<file path="src/rtl/rob_alloc_ctrl.sv">
// Reorder-buffer allocation controller: tail allocation, out-of-order completion,
// in-order commit at the head, and mispredict flush with a one-cycle recovery bubble.
//
//   state    | meaning
//   ---------+------------------------------------------------------------
//   RUN      | normal allocate / complete / commit operation
//   RECOVER  | one cycle after an accepted flush; allocation is blocked
module rob_alloc_ctrl #(
    parameter int DEPTH = 16,
    parameter int TAG_W = 4
) (
    input  logic             clk,
    input  logic             rst_n,
    input  logic             push_i,
    output logic             full_o,
    output logic [TAG_W-1:0] alloc_tag_o,
    output logic             empty_o,
    output logic [TAG_W:0]   count_o,
    input  logic             complete_valid_i,
    input  logic [TAG_W-1:0] complete_tag_i,
    input  logic             commit_ready_i,
    output logic             commit_o,
    output logic [TAG_W-1:0] commit_tag_o,
    input  logic             flush_i,
    input  logic [TAG_W-1:0] flush_tag_i
);

    typedef enum logic {
        ST_RUN     = 1'b0,
        ST_RECOVER = 1'b1
    } state_t;

    localparam logic [TAG_W:0]   DEPTH_CNT = (TAG_W+1)'(DEPTH);
    localparam logic [TAG_W-1:0] ONE       = TAG_W'(1);

    state_t           state;
    logic [TAG_W-1:0] head;
    logic [TAG_W-1:0] tail;
    logic [TAG_W:0]   count;
    logic [DEPTH-1:0] valid;
    logic [DEPTH-1:0] done;

    logic             push_acc;
    logic             flush_acc;
    logic [TAG_W-1:0] head_nxt;
    logic [TAG_W-1:0] tail_nxt;
    logic [TAG_W-1:0] flush_age;
    logic [TAG_W-1:0] ent_age;
    logic [DEPTH-1:0] valid_nxt;
    logic [DEPTH-1:0] done_nxt;
    logic [TAG_W:0]   count_nxt;

    // Gated by rst_n so a flush request held during reset cannot show as full.
    assign full_o       = rst_n && ((count == DEPTH_CNT) || (state == ST_RECOVER) || flush_i);
    assign push_acc     = push_i && !full_o;
    assign commit_o     = valid[head] && done[head] && commit_ready_i;
    assign commit_tag_o = head;
    assign alloc_tag_o  = tail;
    assign count_o      = count;
    assign empty_o      = (count == '0);
    assign flush_acc    = flush_i && (state == ST_RUN) && valid[flush_tag_i];

    always_comb begin
        valid_nxt = valid;
        done_nxt  = done;
        head_nxt  = head;
        tail_nxt  = tail;
        flush_age = flush_tag_i - head;
        ent_age   = '0;

        if (complete_valid_i && valid[complete_tag_i]) begin
            done_nxt[complete_tag_i] = 1'b1;
        end

        if (commit_o) begin
            valid_nxt[head] = 1'b0;
            done_nxt[head]  = 1'b0;
            head_nxt        = head + ONE;
        end

        if (push_acc) begin
            valid_nxt[tail] = 1'b1;
            done_nxt[tail]  = 1'b0;
            tail_nxt        = tail + ONE;
        end

        // Age is distance from the current head, so "younger" survives wrap-around.
        if (flush_acc) begin
            for (int i = 0; i < DEPTH; i++) begin
                ent_age = TAG_W'(i) - head;
                if (ent_age > flush_age) begin
                    valid_nxt[i] = 1'b0;
                    done_nxt[i]  = 1'b0;
                end
            end
            tail_nxt = flush_tag_i + ONE;
        end

        count_nxt = (&valid_nxt) ? DEPTH_CNT : {1'b0, tail_nxt - head_nxt};
    end

    always_ff @(posedge clk or negedge rst_n) begin
        if (!rst_n) begin
            state <= ST_RUN;
            head  <= '0;
            tail  <= '0;
            count <= '0;
            valid <= '0;
            done  <= '0;
        end else begin
            head  <= head_nxt;
            tail  <= tail_nxt;
            count <= count_nxt;
            valid <= valid_nxt;
            done  <= done_nxt;
            case (state)
                ST_RUN:     state <= flush_acc ? ST_RECOVER : ST_RUN;
                ST_RECOVER: state <= ST_RUN;
            endcase
        end
    end

endmodule

</file>
<file path="config.mk">
export PLATFORM = ihp-sg13g2
export DESIGN_NAME = rob_alloc_ctrl
export DESIGN_NICKNAME = d
export VERILOG_FILES = /design/src/rtl/rob_alloc_ctrl.sv
export SDC_FILE = /design/constraint.sdc
export NUM_CORES = 1
export LEC_CHECK = 0
export BUFFER_PORTS_ARGS = -buffer_cell sg13g2_buf_4
export CORE_UTILIZATION = 47
export DETAILED_ROUTE_END_ITERATION = 6
export PLACE_DENSITY_LB_ADDON = 0.05
export RECOVER_POWER = 50
export SLEW_MARGIN = 20
export SYNTH_ARGS = -nofsm -noshare
export SYNTH_HDL_FRONTEND = slang
export SYNTH_SLANG_ARGS = --single-unit
</file>
<file path="constraint.sdc">
create_clock -name clk -period 4.6 [get_ports clk]
set_clock_uncertainty 0.2 [all_clocks]
set_input_delay 0.92 -clock clk [delete_from_list [all_inputs] [get_ports clk]]
set_output_delay 0.92 -clock clk [all_outputs]
set_load 0.02 [all_outputs]
</file>
After elaboration in Yosys (flattened, before gate mapping). Index checks and enable logic that the tools add are counted.

Flip-flop bits (word level): 46. Bits in latches: 0. Memory bits (writable): 0. Memory bits (read-only): 0. Input bits: 14. Output and inout bits: 16. Logic and storage cells: 133. Memories: 0.

$add $sub $neg: 21. Multipliers: 0. Div/mod/pow operators: 0. Order comparisons: 23. Equality and inequality tests: 1. Shifts and indexed selects: 0. Muxes and demuxes: 59. Bitwise logic cells: 8. Reductions and logical operators: 15.

Operators with widths (count): 16-bit two-way mux (7); 4-bit > comparator (16); 16-bit bitwise AND (3); 1-bit two-way mux (40); 16-bit inverter (2); 16-bit OR (2); 4-bit subtractor (first input constant) (8); 4-bit by 5-bit less-than comparator with 1-bit output (second input constant) (4); 1-bit binary-select mux with 4-bit select (4); 16-bit AND reduction (1); 3-bit by 4-bit subtractor with 4-bit output (first input constant) (4); 4-bit by 1-bit adder with 4-bit output (second input constant) (3); 1-bit demux with 4-bit select (3); 4-bit by 1-bit greater-or-equal comparator with 1-bit output (second input constant) (3); 4-bit two-way mux (3); 1-bit logical AND (10); 1-bit by 4-bit subtractor with 4-bit output (first input constant) (2); 2-bit by 4-bit subtractor with 4-bit output (first input constant) (2); 4-bit subtractor (2); 5-bit == test (second input constant) (1); 5-bit logical NOT (1); 5-bit two-way mux (1); 1-bit logical OR (2); 1-bit one-hot mux with 2 select lines (1); other kinds (2) (2).

Logic depth before layout (Yosys ltp). Gate-level depths: netlist of run 1.

Depth after elaboration: 13. Gate-level depth with buffers: 13. Mapped depth without buffers: 10.

Least setup slack after synthesis of run 1. No wires, ideal clock.

Path type: input -> output. Start: input port commit_ready_i. End: output port commit_o. Arrival: 1.572 ns. Data required time: 3.480 ns. Path slack: 1.908 ns. Cell stages on the path: 5. Path buffers: 0. Path through: and2_1 -> o21ai_1 -> nor3_1 -> a21o_1 -> and2_1.

Cells in the longest elaborated chain, start to end: 1.

RTL lines: from (decl) (line 21) `input logic commit_ready_i,`; 1-bit logical AND (line 56) `assign commit_o = valid[head] && done[head] && commit_ready_i;`; to (decl) (line 22) `output logic commit_o,`.

No other way between the ends.

Final worst setup path of run 1.
Start: input port rst_n. End: register count[3] (netlist: count_o[3]).

Cells in the longest elaborated chain, start to end: 8. Elaborated cells between the ends (all ways): 26. Those cells by class: 1 x add/sub; 21 x mux; 4 x reduce/logical.

RTL lines: from (decl) (line 13) `input logic rst_n,`; 1-bit logical AND * (line 54) `assign full_o = rst_n && ((count == DEPTH_CNT) || (state == ST_RECOVER) || flush_i);`; 1-bit logical NOT * (line 55) `assign push_acc = push_i && !full_o;`; 1-bit logical AND * (line 55); parallel branches: the longest is 4 deep, another holds 4-bit subtractor; 5-bit two-way mux * (line 99) `count_nxt = (&valid_nxt) ? DEPTH_CNT : {1'b0, tail_nxt - head_nxt};`; named net count_nxt[3] (line 51) `logic [TAG_W:0] count_nxt;`; to (signal assigned) (line 113) `count <= count_nxt;`; to (decl) (line 39) `logic [TAG_W:0] count;`.

Mark *: on every way through the listed nets, which the timed path passes.

==> flow_summary.toml, run 1 <==
[detailed_routing]
antenna_left = 0
wl_metal4_um = 1510
routed-wl-metal3_um = 9060
drt_iter0_drc = 297
wl_metal2_um = 8750
route.top_layer_used = "Metal5"
drcViolationCount = 0
viasPerCell = 7.41
vias = 4295
avgRoutedWirePerCell_um = 33.4
dr.pass1.iters = 4
routed_wl_um = 19400

[worst_setup_path]
start_kind = "primary input"
worstReg2RegStart = "commit_tag_o[1]$_DFF_PN0_"
startpoint = "rst_n"
crit_arrival_ns = 3.10
worstPathRequired_ns = 4.49
rrSetupSlack_ns = 1.59
r2r.worst_path.cells = 12
cp-end-kind = "flop"
worstSetupPathType = "primary input to flop"
crit_path_max_fanout = 6
r2r-end = "count_o[3]$_DFF_PN0_"
endpoint = "count_o[3]$_DFF_PN0_"

[flow_run]
drv_cap = 0

[sta]
grt_setup_unrepaired = "false"
setup_viol = 0
final.period_utilization_pct = 69.8
fanout_violations = 0
hold_violations = 0
tns_ns = 0
worst_pin_slew_ns = 0.447
post-route-min-period_ns = 3.21
slew_viol_final = 0
relSlewSlack_pct = 82.2
fmax_mhz = 311

[pwr]
powerDensity_mw_per_mm2 = 283
power_leakage_nw = 492
peakVddDrop_mv = 3.73
design_power_total_mw = 2.19

[clocking]
cts_made_buffers = 9
cts_hold_buf = 0
clkSinkCount = 46
clk_pin_slew_ns = 0.05
cts_resized = 0
cts_tree = "done"
cts_root_buffer = "buf_4"
cts_max_level = 3
worstSkewPairLatency_ns = 0.24
clockBufferDepth = 2
cts_setup_buffers = 0

[synthesis]
synth_cell_types = 35
syn-cell-area_mm2 = 0.00742
seq_area_frac_synth_pct = 30.4
synth.avg_cell_area_um2 = 13.7
synth-seq-cells = 46
synthesis.instances = 541
synth_top_area_cell = "dfrbpq_1"
dominantRegCellSynth = "dfrbpq_1"
synth_fp_nets = 555
synth_warnings = 1
synth_common_cells = "a21oi_1 (56), o21ai_1 (55), nand2_1 (52), nor2_1 (47), dfrbpq_1 (46)"
synth_top_area_share_pct = 30.4
synth_most_common_cell = "a21oi_1"
synthTopCellsByArea = "dfrbpq_1 (30%), a21oi_1 (6.8%), o21ai_1 (6.7%)"

[global_routing]
antenna_found_initial = 0
grt_pass1_wl_um = 29900
overflow = 0
grt_usage_pct = 10.3
grt_max_degree = 9
grt_pass1_vias = 4270

[outcome]
outcome = "completed"

[floorplanning]
die_h_um = 161
core.rowCount = 32
num_tap_cells = 0
ios = 30
die_w_um = 161
fp.dieArea_mm2 = 0.0258
core_mm2 = 0.0152
initial_utilization_pct = 48.9

[placed_design]
port-buffer-count = 29
gp_congestion = 0.577
place_area_mm2 = 0.00769
hpwl_um = 16100

[cells_and_area]
final_nets = 594
num_antenna_cells = 0
drive_gt1_share_pct = 5.86
area_delta_synth_final_pct = 4.11
fin_area_mm2 = 0.00772

[min_path]
hp-class = "flop to flop"
[how the worst min path moves through the flow]
stage	startpoint	endpoint	slack, ns	cells after the start
after global routing	done[6]$_DFF_PN0_	done[6]$_DFF_PN0_	0.11	2
after detailed placement	done[6]$_DFF_PN0_	done[6]$_DFF_PN0_	0.08	2
final	done[6]$_DFF_PN0_	done[6]$_DFF_PN0_	0.1	2
after floorplan	done[6]$_DFF_PN0_	done[6]$_DFF_PN0_	0.06	2
after CTS	done[6]$_DFF_PN0_	done[6]$_DFF_PN0_	0.1	2
after global placement	done[6]$_DFF_PN0_	done[6]$_DFF_PN0_	0.08	2
[worst max-delay path, stage by stage]
cell	delay, ns
buf_1	0.14
and2_1	0.12
a221oi_1	0.28
nand3_1	0.40
nor2b_1	0.21
a21oi_1	0.10
nor4_1	0.30
nand4_1	0.21
nor4_2	0.28
a221oi_1	0.13
[kinds of logic after synthesis]
logic type	synth area share (%)
compound gates	20.6
xor+xnor	3.13
buf+inv	7.24
flops	30.4
mux	9.61
simple gates	29.0
[routing by layer]
| layer | GRT usage (%) | vias up |
|---|---|---|
| Metal1 | - | 2057 |
| Metal2 | 24.3 | 2010 |
| Metal3 | 16.9 | 222 |
| Metal4 | 0.789 | 6 |
| Metal5 | 0 | - |
[sequential cells by signal, summed over array words and instances (netlist names)]
name          cells
count_o           5
valid            16
commit_tag_o      4
alloc_tag_o       4
done             16
state             1
[cells in the final DEF, fill, tap and decap left out]
cell      count
nor2b_1      19
buf_1        55
nand2_1      52
a221oi_1     15
mux4_1       13
nor2_2        1
nor4_2        1
nand3_1      17
a21o_1       12
inv_1        16
xnor2_1      11
nand2b_1     14
inv_2         3
nor3_1       25
a21oi_1      56
and2_1       24
a22oi_1      14
and3_1        6
nand4_1       7
or4_1         3
nand2_2       2
nor4_1        8
or3_1         3
and4_1        1
dfrbpq_1     46
nor2b_2       3
buf_4        23
mux2_1       12
o21ai_1      55
xor2_1        5
nor2_1       47
or2_1        10
nor3_2        1
[per-stage QoR]
stage	setup slack [ns]	cells	utilization (%)	hold slack, ns
finish	1.39	580	51.0	0.0983
global route	1.24	580	51.0	0.110
CTS	1.42	580	51.7	0.0974
detailed placement	1.24	569	50.7	0.0846
global placement	1.28	569	50.7	0.0773
floorplan	1.91	541	-	0.0594
[cell type report]
class                           instances  area [um^2]
Multi-Input combinational cell        437         4630
Sequential cell                        46         2250
Inverter                               17         98.0
Timing Repair Buffer                   69          602
Clock buffer                            9          131
Clock inverter                          2         10.9
Fill cell                             926         7430
[power by group]
part	switching, mW	internal (mW)
Sequential	0.101	0.758
Combinational	0.711	0.443
Clock	0.0981	0.0735
(Power assumes the default switching activity.)
==> inputs of run 2 (changes only) <==
- ABC_AREA: not set -> 1
- clock period: 4.6 -> 2.6 ns (I/O delays scaled with it)
==> run 2 against run 1 <==
Sequential power is 75% higher. Core utilization is 1.6 points higher. Combinational power is 43% higher. First-iteration DRC count is 11% lower. Sequential share of layout area is 0.86 points lower. Sequential cell count stayed put. Clock power is 70% higher. Setup slack worse by 1.2 ns. Wire length is 3.7% lower. Cell count is 24% higher. Critical path depth is 2 higher. Critical endpoint is now commit_o. Largest cell class unchanged. Largest power group unchanged. Highest routed layer unchanged.
==> flow_summary.toml, run 2 <==
[synthesis]
synth.avg_cell_area_um2 = 11.4
synth_top_area_share_pct = 30.2
synthesis.instances = 655
synth_common_cells = "nand2_1 (175), nor2_1 (105), inv_1 (63), dfrbpq_1 (46), a21oi_1 (44)"
syn-cell-area_mm2 = 0.00745
synth_most_common_cell = "nand2_1"
synth_warnings = 1
synthTopCellsByArea = "dfrbpq_1 (30%), nand2_1 (17%), nor2_1 (10%)"
dominantRegCellSynth = "dfrbpq_1"
synth_cell_types = 32
synth_fp_nets = 669
synth-seq-cells = 46
seq_area_frac_synth_pct = 30.2
synth_top_area_cell = "dfrbpq_1"

[pwr]
peakVddDrop_mv = 6.66
pwr-share-comb_pct = 47.8
intPower_mw = 2.03
pwr-share-clk_pct = 8.5
powerDensity_mw_per_mm2 = 430
pwr-share-seq_pct = 43.6
power_leakage_nw = 467
swShare_pct = 40.7
power_switching_mw = 1.39

[sta]
hold_slack_ns = 0.104
relSlewSlack_pct = 86.0
hold_violations = 0
fanout_violations = 0
grt_setup_unrepaired = "false"
slew_viol_final = 0
tns_ns = 0
worst_pin_slew_ns = 0.350
final.period_utilization_pct = 92.4
fmax_mhz = 416
setup_viol = 0
post-route-min-period_ns = 2.40

[clocking]
worstSkewPairLatency_ns = 0.24
clk_pin_slew_ns = 0.05
cts_max_level = 3
cts_made_buffers = 9
clockBufferDepth = 2
cts_root_buffer = "buf_4"
cts_tree = "done"
clkSinkCount = 46

[global_routing]
overflow = 0
antenna_found_initial = 0
grt_max_degree = 9
grt_pass1_wl_um = 29000
grt_pass1_vias = 4355
grt_usage_pct = 9.97

[worst_setup_path]
worstPathRequired_ns = 1.88
crit_path_max_fanout = 8
cp-end-kind = "output pin"
worstSetupPathType = "flop to output pin"
crit_arrival_ns = 1.68
rrSetupSlack_ns = 0.21
start_kind = "flop"

[cells_and_area]
final_cell_mix = "nand2_1 (175), nor2_1 (104), inv_1 (65), buf_1 (52)"
num_antenna_cells = 0
drive_gt1_share_pct = 11.1
final_nets = 732
fin_area_mm2 = 0.00797
area_delta_synth_final_pct = 6.96
layout_commonest_cell = "nand2_1"

[floorplanning]
die_h_um = 161
die_w_um = 161
initial_utilization_pct = 49.2
ios = 30
fp.dieArea_mm2 = 0.0259
core.rowCount = 32
core_mm2 = 0.0152
num_tap_cells = 0

[detailed_routing]
antenna_left = 0
vias = 4469
dr.pass1.iters = 7
avgRoutedWirePerCell_um = 26.0
drt_iter0_drc = 264
viasPerCell = 6.22
routed_wl_um = 18700
drcViolationCount = 0

[placed_design]
place_area_mm2 = 0.00791
hpwl_um = 15800
port-buffer-count = 29
gp_congestion = 0.485

[flow_run]
drv_cap = 0

[min_path]
hp-class = "flop to flop"

[outcome]
outcome = "completed"
==> run 2: area by class of cell <==
class / count / area [um^2]
repair buffers: 74 / 679
clock inverters: 2 / 10.9
flip-flops and latches: 46 / 2260
multi-input cells: 518 / 4480
inverters: 69 / 415
clock buffers: 9 / 131
fillers: 969 / 7180
==> run 2: critical path, cell delays in order, from the launching register on <==
cell	delay, ns
dfrbpq_2	0.26
buf_2	0.15
nand2_2	0.15
nor2_1	0.08
nor2_1	0.05
nand2_1	0.04
nand2_1	0.05
nand2_1	0.07
nor2_1	0.05
nor2b_1	0.23
nand2_2	0.11
inv_1	0.09
buf_4	0.12
==> run 2: metal layers <==
metal	wire length (um)	track usage, %
Metal5	95	0.123
Metal4	1090	0.332
Metal3	8390	15.8
Metal2	9070	24.6
==> run 2: path summary, 6_finish.rpt <==
path,from,to,depth (start not counted)
setup reg to reg,commit_tag_o[0]$_DFF_PN0_,count_o[0]$_DFF_PN0_,19
max in group asynchronous,rst_n,done[13]$_DFF_PN0_,5
hold reg to reg,done[3]$_DFF_PN0_,done[3]$_DFF_PN0_,2
min in group asynchronous,rst_n,commit_tag_o[2]$_DFF_PN0_,1
hold / removal,done[3]$_DFF_PN0_,done[3]$_DFF_PN0_,2
setup / recovery,commit_tag_o[0]$_DFF_PN0_,commit_o,12
==> run 2: kinds of logic (layout without fill, tap and decap cells) <==
kind of cell | after synthesis | count (layout) | share of synthesized area, %
xor+xnor | 14 | 14 | 2.73
simple gates | 426 | 426 | 46.8
compound gates | 78 | 78 | 10.5
flops | 46 | 46 | 30.2
buf+inv | 91 | 154 | 9.72
==> run 2: power groups by stage <==
stage / Combinational (mW) / Clock, mW / Sequential, mW
5_1_grt: 1.84 / 0.325 / 1.52
2_1_floorplan: 1.19 / 0 / 1.46
6_report: 1.64 / 0.292 / 1.50
4_1_cts: 1.67 / 0.299 / 1.49
3_5_place_dp: 1.66 / 0 / 1.51
3_3_place_gp: 1.65 / 0 / 1.51
==> run 2: timing repair <==
item,in CTS,in global routing
endpoints found under the setup margin,0,6
setup buffers,0,2
hold buffers,0,0
gates resized for setup,0,3
==> run 2: stage by stage <==
stage / utilization [%] / cells / setup WS, ns / power [mW]
2_1_floorplan: - / 655 / 0.492 / 2.65
3_3_place_gp: 52.2 / 706 / 0.0214 / 3.16
3_5_place_dp: 52.2 / 706 / 0.0155 / 3.17
4_1_cts: 53.1 / 717 / 0.0404 / 3.46
5_1_grt: 52.6 / 718 / 0.0123 / 3.68
6_report: 52.6 / 718 / 0.198 / 3.43
==> inputs of run 3 (changes only) <==
- ABC_AREA: 1 -> not set
==> run 3 against run 2 <==
Combinational power grew 34%. Sequential share of layout area shrank 0.77 points. Critical path depth down 5. Critical path type unchanged. Clock-buffer cell count is the same. Sequential power about the same. First-iteration DRC count is 48% higher. Highest routed layer unchanged.
==> flow_summary.toml, run 3 (synthesized netlist as in run 1, its figures left out) <==
[outcome]
outcome = "completed"

[floorplanning]
ios = 30
fp.dieArea_mm2 = 0.0258
core_mm2 = 0.0152
core.rowCount = 32
die_w_um = 161
die_h_um = 161
initial_utilization_pct = 48.9
num_tap_cells = 0

[min_path]
whs_path_depth = 2
hp-class = "flop to flop"
hold_end = "done[0]$_DFF_PN0_"
hp-start = "done[0]$_DFF_PN0_"

[detailed_routing]
wl_metal4_um = 1300
routed_wl_um = 19800
viasPerCell = 7.08
antenna_left = 0
vias = 4415
drt_iter0_drc = 391
routed-wl-metal3_um = 9500
wl_metal2_um = 8930
avgRoutedWirePerCell_um = 31.8
drcViolationCount = 0
dr.pass1.iters = 5

[cells_and_area]
layout_commonest_cell = "buf_1"
num_antenna_cells = 0
drive_gt1_share_pct = 8.65
area_delta_synth_final_pct = 10.3
fin_area_mm2 = 0.00818
final_nets = 638
final_cell_mix = "buf_1 (81), a21oi_1 (56), o21ai_1 (55), nand2_1 (52), nor2_1 (47)"
final_cells = 624

[worst_setup_path]
critical_path.cell_chain = "buf_2 > buf_1 > mux4_1 > mux2_1 > a21o_1 > and2_1 > buf_4"
worstPathRequired_ns = 1.88
critPathTopFamily = "buffers and inverters"
rrSetupSlack_ns = 0.15
cpMaxStageDelayCell = "mux4_1"
crit_arrival_ns = 1.76
worstSetupPathType = "flop to output pin"
r2r.worst_path.cells = 11
worstReg2RegStart = "commit_tag_o[1]$_DFF_PN0_"
max_stage_delay_ns = 0.31
critPathBufInv = 3
cp-end-kind = "output pin"
start_kind = "flop"
crit_path_max_fanout = 6
r2r-end = "count_o[3]$_DFF_PN0_"

[global_routing]
grt_max_degree = 9
antenna_found_initial = 0
grt_pass1_wl_um = 30500
grt_usage_pct = 10.5
grt_pass1_vias = 4484
overflow = 0

[pwr]
pwr-share-seq_pct = 38.1
power_leakage_nw = 473
peakVddDrop_mv = 8.07
powerDensity_mw_per_mm2 = 493
pwr-share-comb_pct = 54.4
pwr-share-clk_pct = 7.6
intPower_mw = 2.37
swShare_pct = 41.1
power_switching_mw = 1.66

[clocking]
clockBufferDepth = 2
clkSinkCount = 46
worstSkewPairLatency_ns = 0.24
cts_tree = "done"
cts_hold_buf = 0
cts_max_level = 3
cts_made_buffers = 9
cts_root_buffer = "buf_4"
clk_pin_slew_ns = 0.05

[sta]
worst_pin_slew_ns = 0.376
fmax_mhz = 403
relSlewSlack_pct = 85.0
final.period_utilization_pct = 95.4
setup_viol = 0
tns_ns = 0
grt_setup_unrepaired = "true"
slew_viol_final = 0
post-route-min-period_ns = 2.48
hold_violations = 0
fanout_violations = 0

[placed_design]
gp_congestion = 0.551
placedCellCount = 612
place_area_mm2 = 0.00807
hpwl_um = 16400
port-buffer-count = 29

[flow_run]
drv_cap = 0
run 3: cell count changes in the layout (fill, tap and decap cells not counted), sizes merged, moves of 11 or more:
| cell | before | now |
|---|---|---|
| nand2 | 189 | 54 |
| nor2 | 117 | 48 |
| inv | 71 | 19 |
| buf | 83 | 122 |
| o21ai | 18 | 55 |
| and2 | 3 | 24 |
| nand3 | 33 | 17 |
| a221oi | 2 | 15 |
| mux4 | 0 | 13 |
| mux2 | 0 | 12 |
| a21o | 1 | 12 |
| a22oi | 3 | 14 |
run 3: power by group through the flow:
stage	sequential, mW	combinational [mW]	clock [mW]
floorplan	1.49	1.50	0
global placement	1.54	2.16	0
detailed placement	1.54	2.16	0
global route	1.56	2.39	0.337
CTS	1.53	2.17	0.312
finish	1.53	2.19	0.305
run 3: how the worst max path moves through the flow:
stage / from / to / slack (ns) / cells past startpoint
finish: commit_tag_o[0]$_DFF_PN0_ / commit_o / 0.12 / 7
floorplan: flush_tag_i[1] / count_o[3]$_DFF_PN0_ / 0.36 / 13
detailed placement: flush_tag_i[2] / count_o[3]$_DFF_PN0_ / -0.03 / 11
CTS: commit_tag_o[0]$_DFF_PN0_ / commit_o / 0.13 / 8
global placement: flush_tag_i[2] / count_o[3]$_DFF_PN0_ / 0.01 / 11
global route: commit_tag_o[1]$_DFF_PN0_ / count_o[3]$_DFF_PN0_ / -0.005 / 11
run 3: metal layers:
| layer | up-vias | GRT usage (%) | part of all wire (%) |
|---|---|---|---|
| Metal4 | 8 | 0.543 | 6.5 |
| Metal3 | 183 | 18.0 | 48 |
| Metal2 | 2080 | 24.0 | 45 |
| Metal1 | 2144 | - | - |
| Metal5 | - | 0.136 | 0.61 |
run 3: final cells by class:
type	count	area, um^2
Multi-Input combinational cell	437	4640
Clock buffer	9	131
Clock inverter	2	10.9
Timing Repair Buffer	113	1040
Fill cell	891	6970
Sequential cell	46	2250
Inverter	17	98.0
run 3: through the flow:
stage | hold slack [ns] | setup WS, ns | power [mW] | util, %
6_report | 0.0922 | 0.119 | 4.03 | 54.0
5_1_grt | 0.118 | -0.00523 | 4.29 | 54.0
4_1_cts | 0.0980 | 0.129 | 4.01 | 54.2
3_5_place_dp | 0.0826 | -0.0263 | 3.70 | 53.3
3_3_place_gp | 0.0736 | 0.0129 | 3.70 | 53.3
2_1_floorplan | 0.0594 | 0.357 | 3.00 | -
run 3: worst reg2reg max path, stage by stage (launching register included):
cell	delay, ns
dfrbpq_1	0.23
buf_1	0.14
nand2b_1	0.12
a221oi_1	0.30
o21ai_1	0.21
and3_1	0.13
a221oi_1	0.21
o21ai_1	0.14
or4_1	0.26
nor4_2	0.19
buf_2	0.14
a221oi_1	0.07
run 3: what timing repair did:
action                                 4_1_cts  5_1_grt
setup endpoints to repair                    0        5
setup buffers                                0        1
gates resized for setup                      0        2
endpoints found under the hold margin        0        0
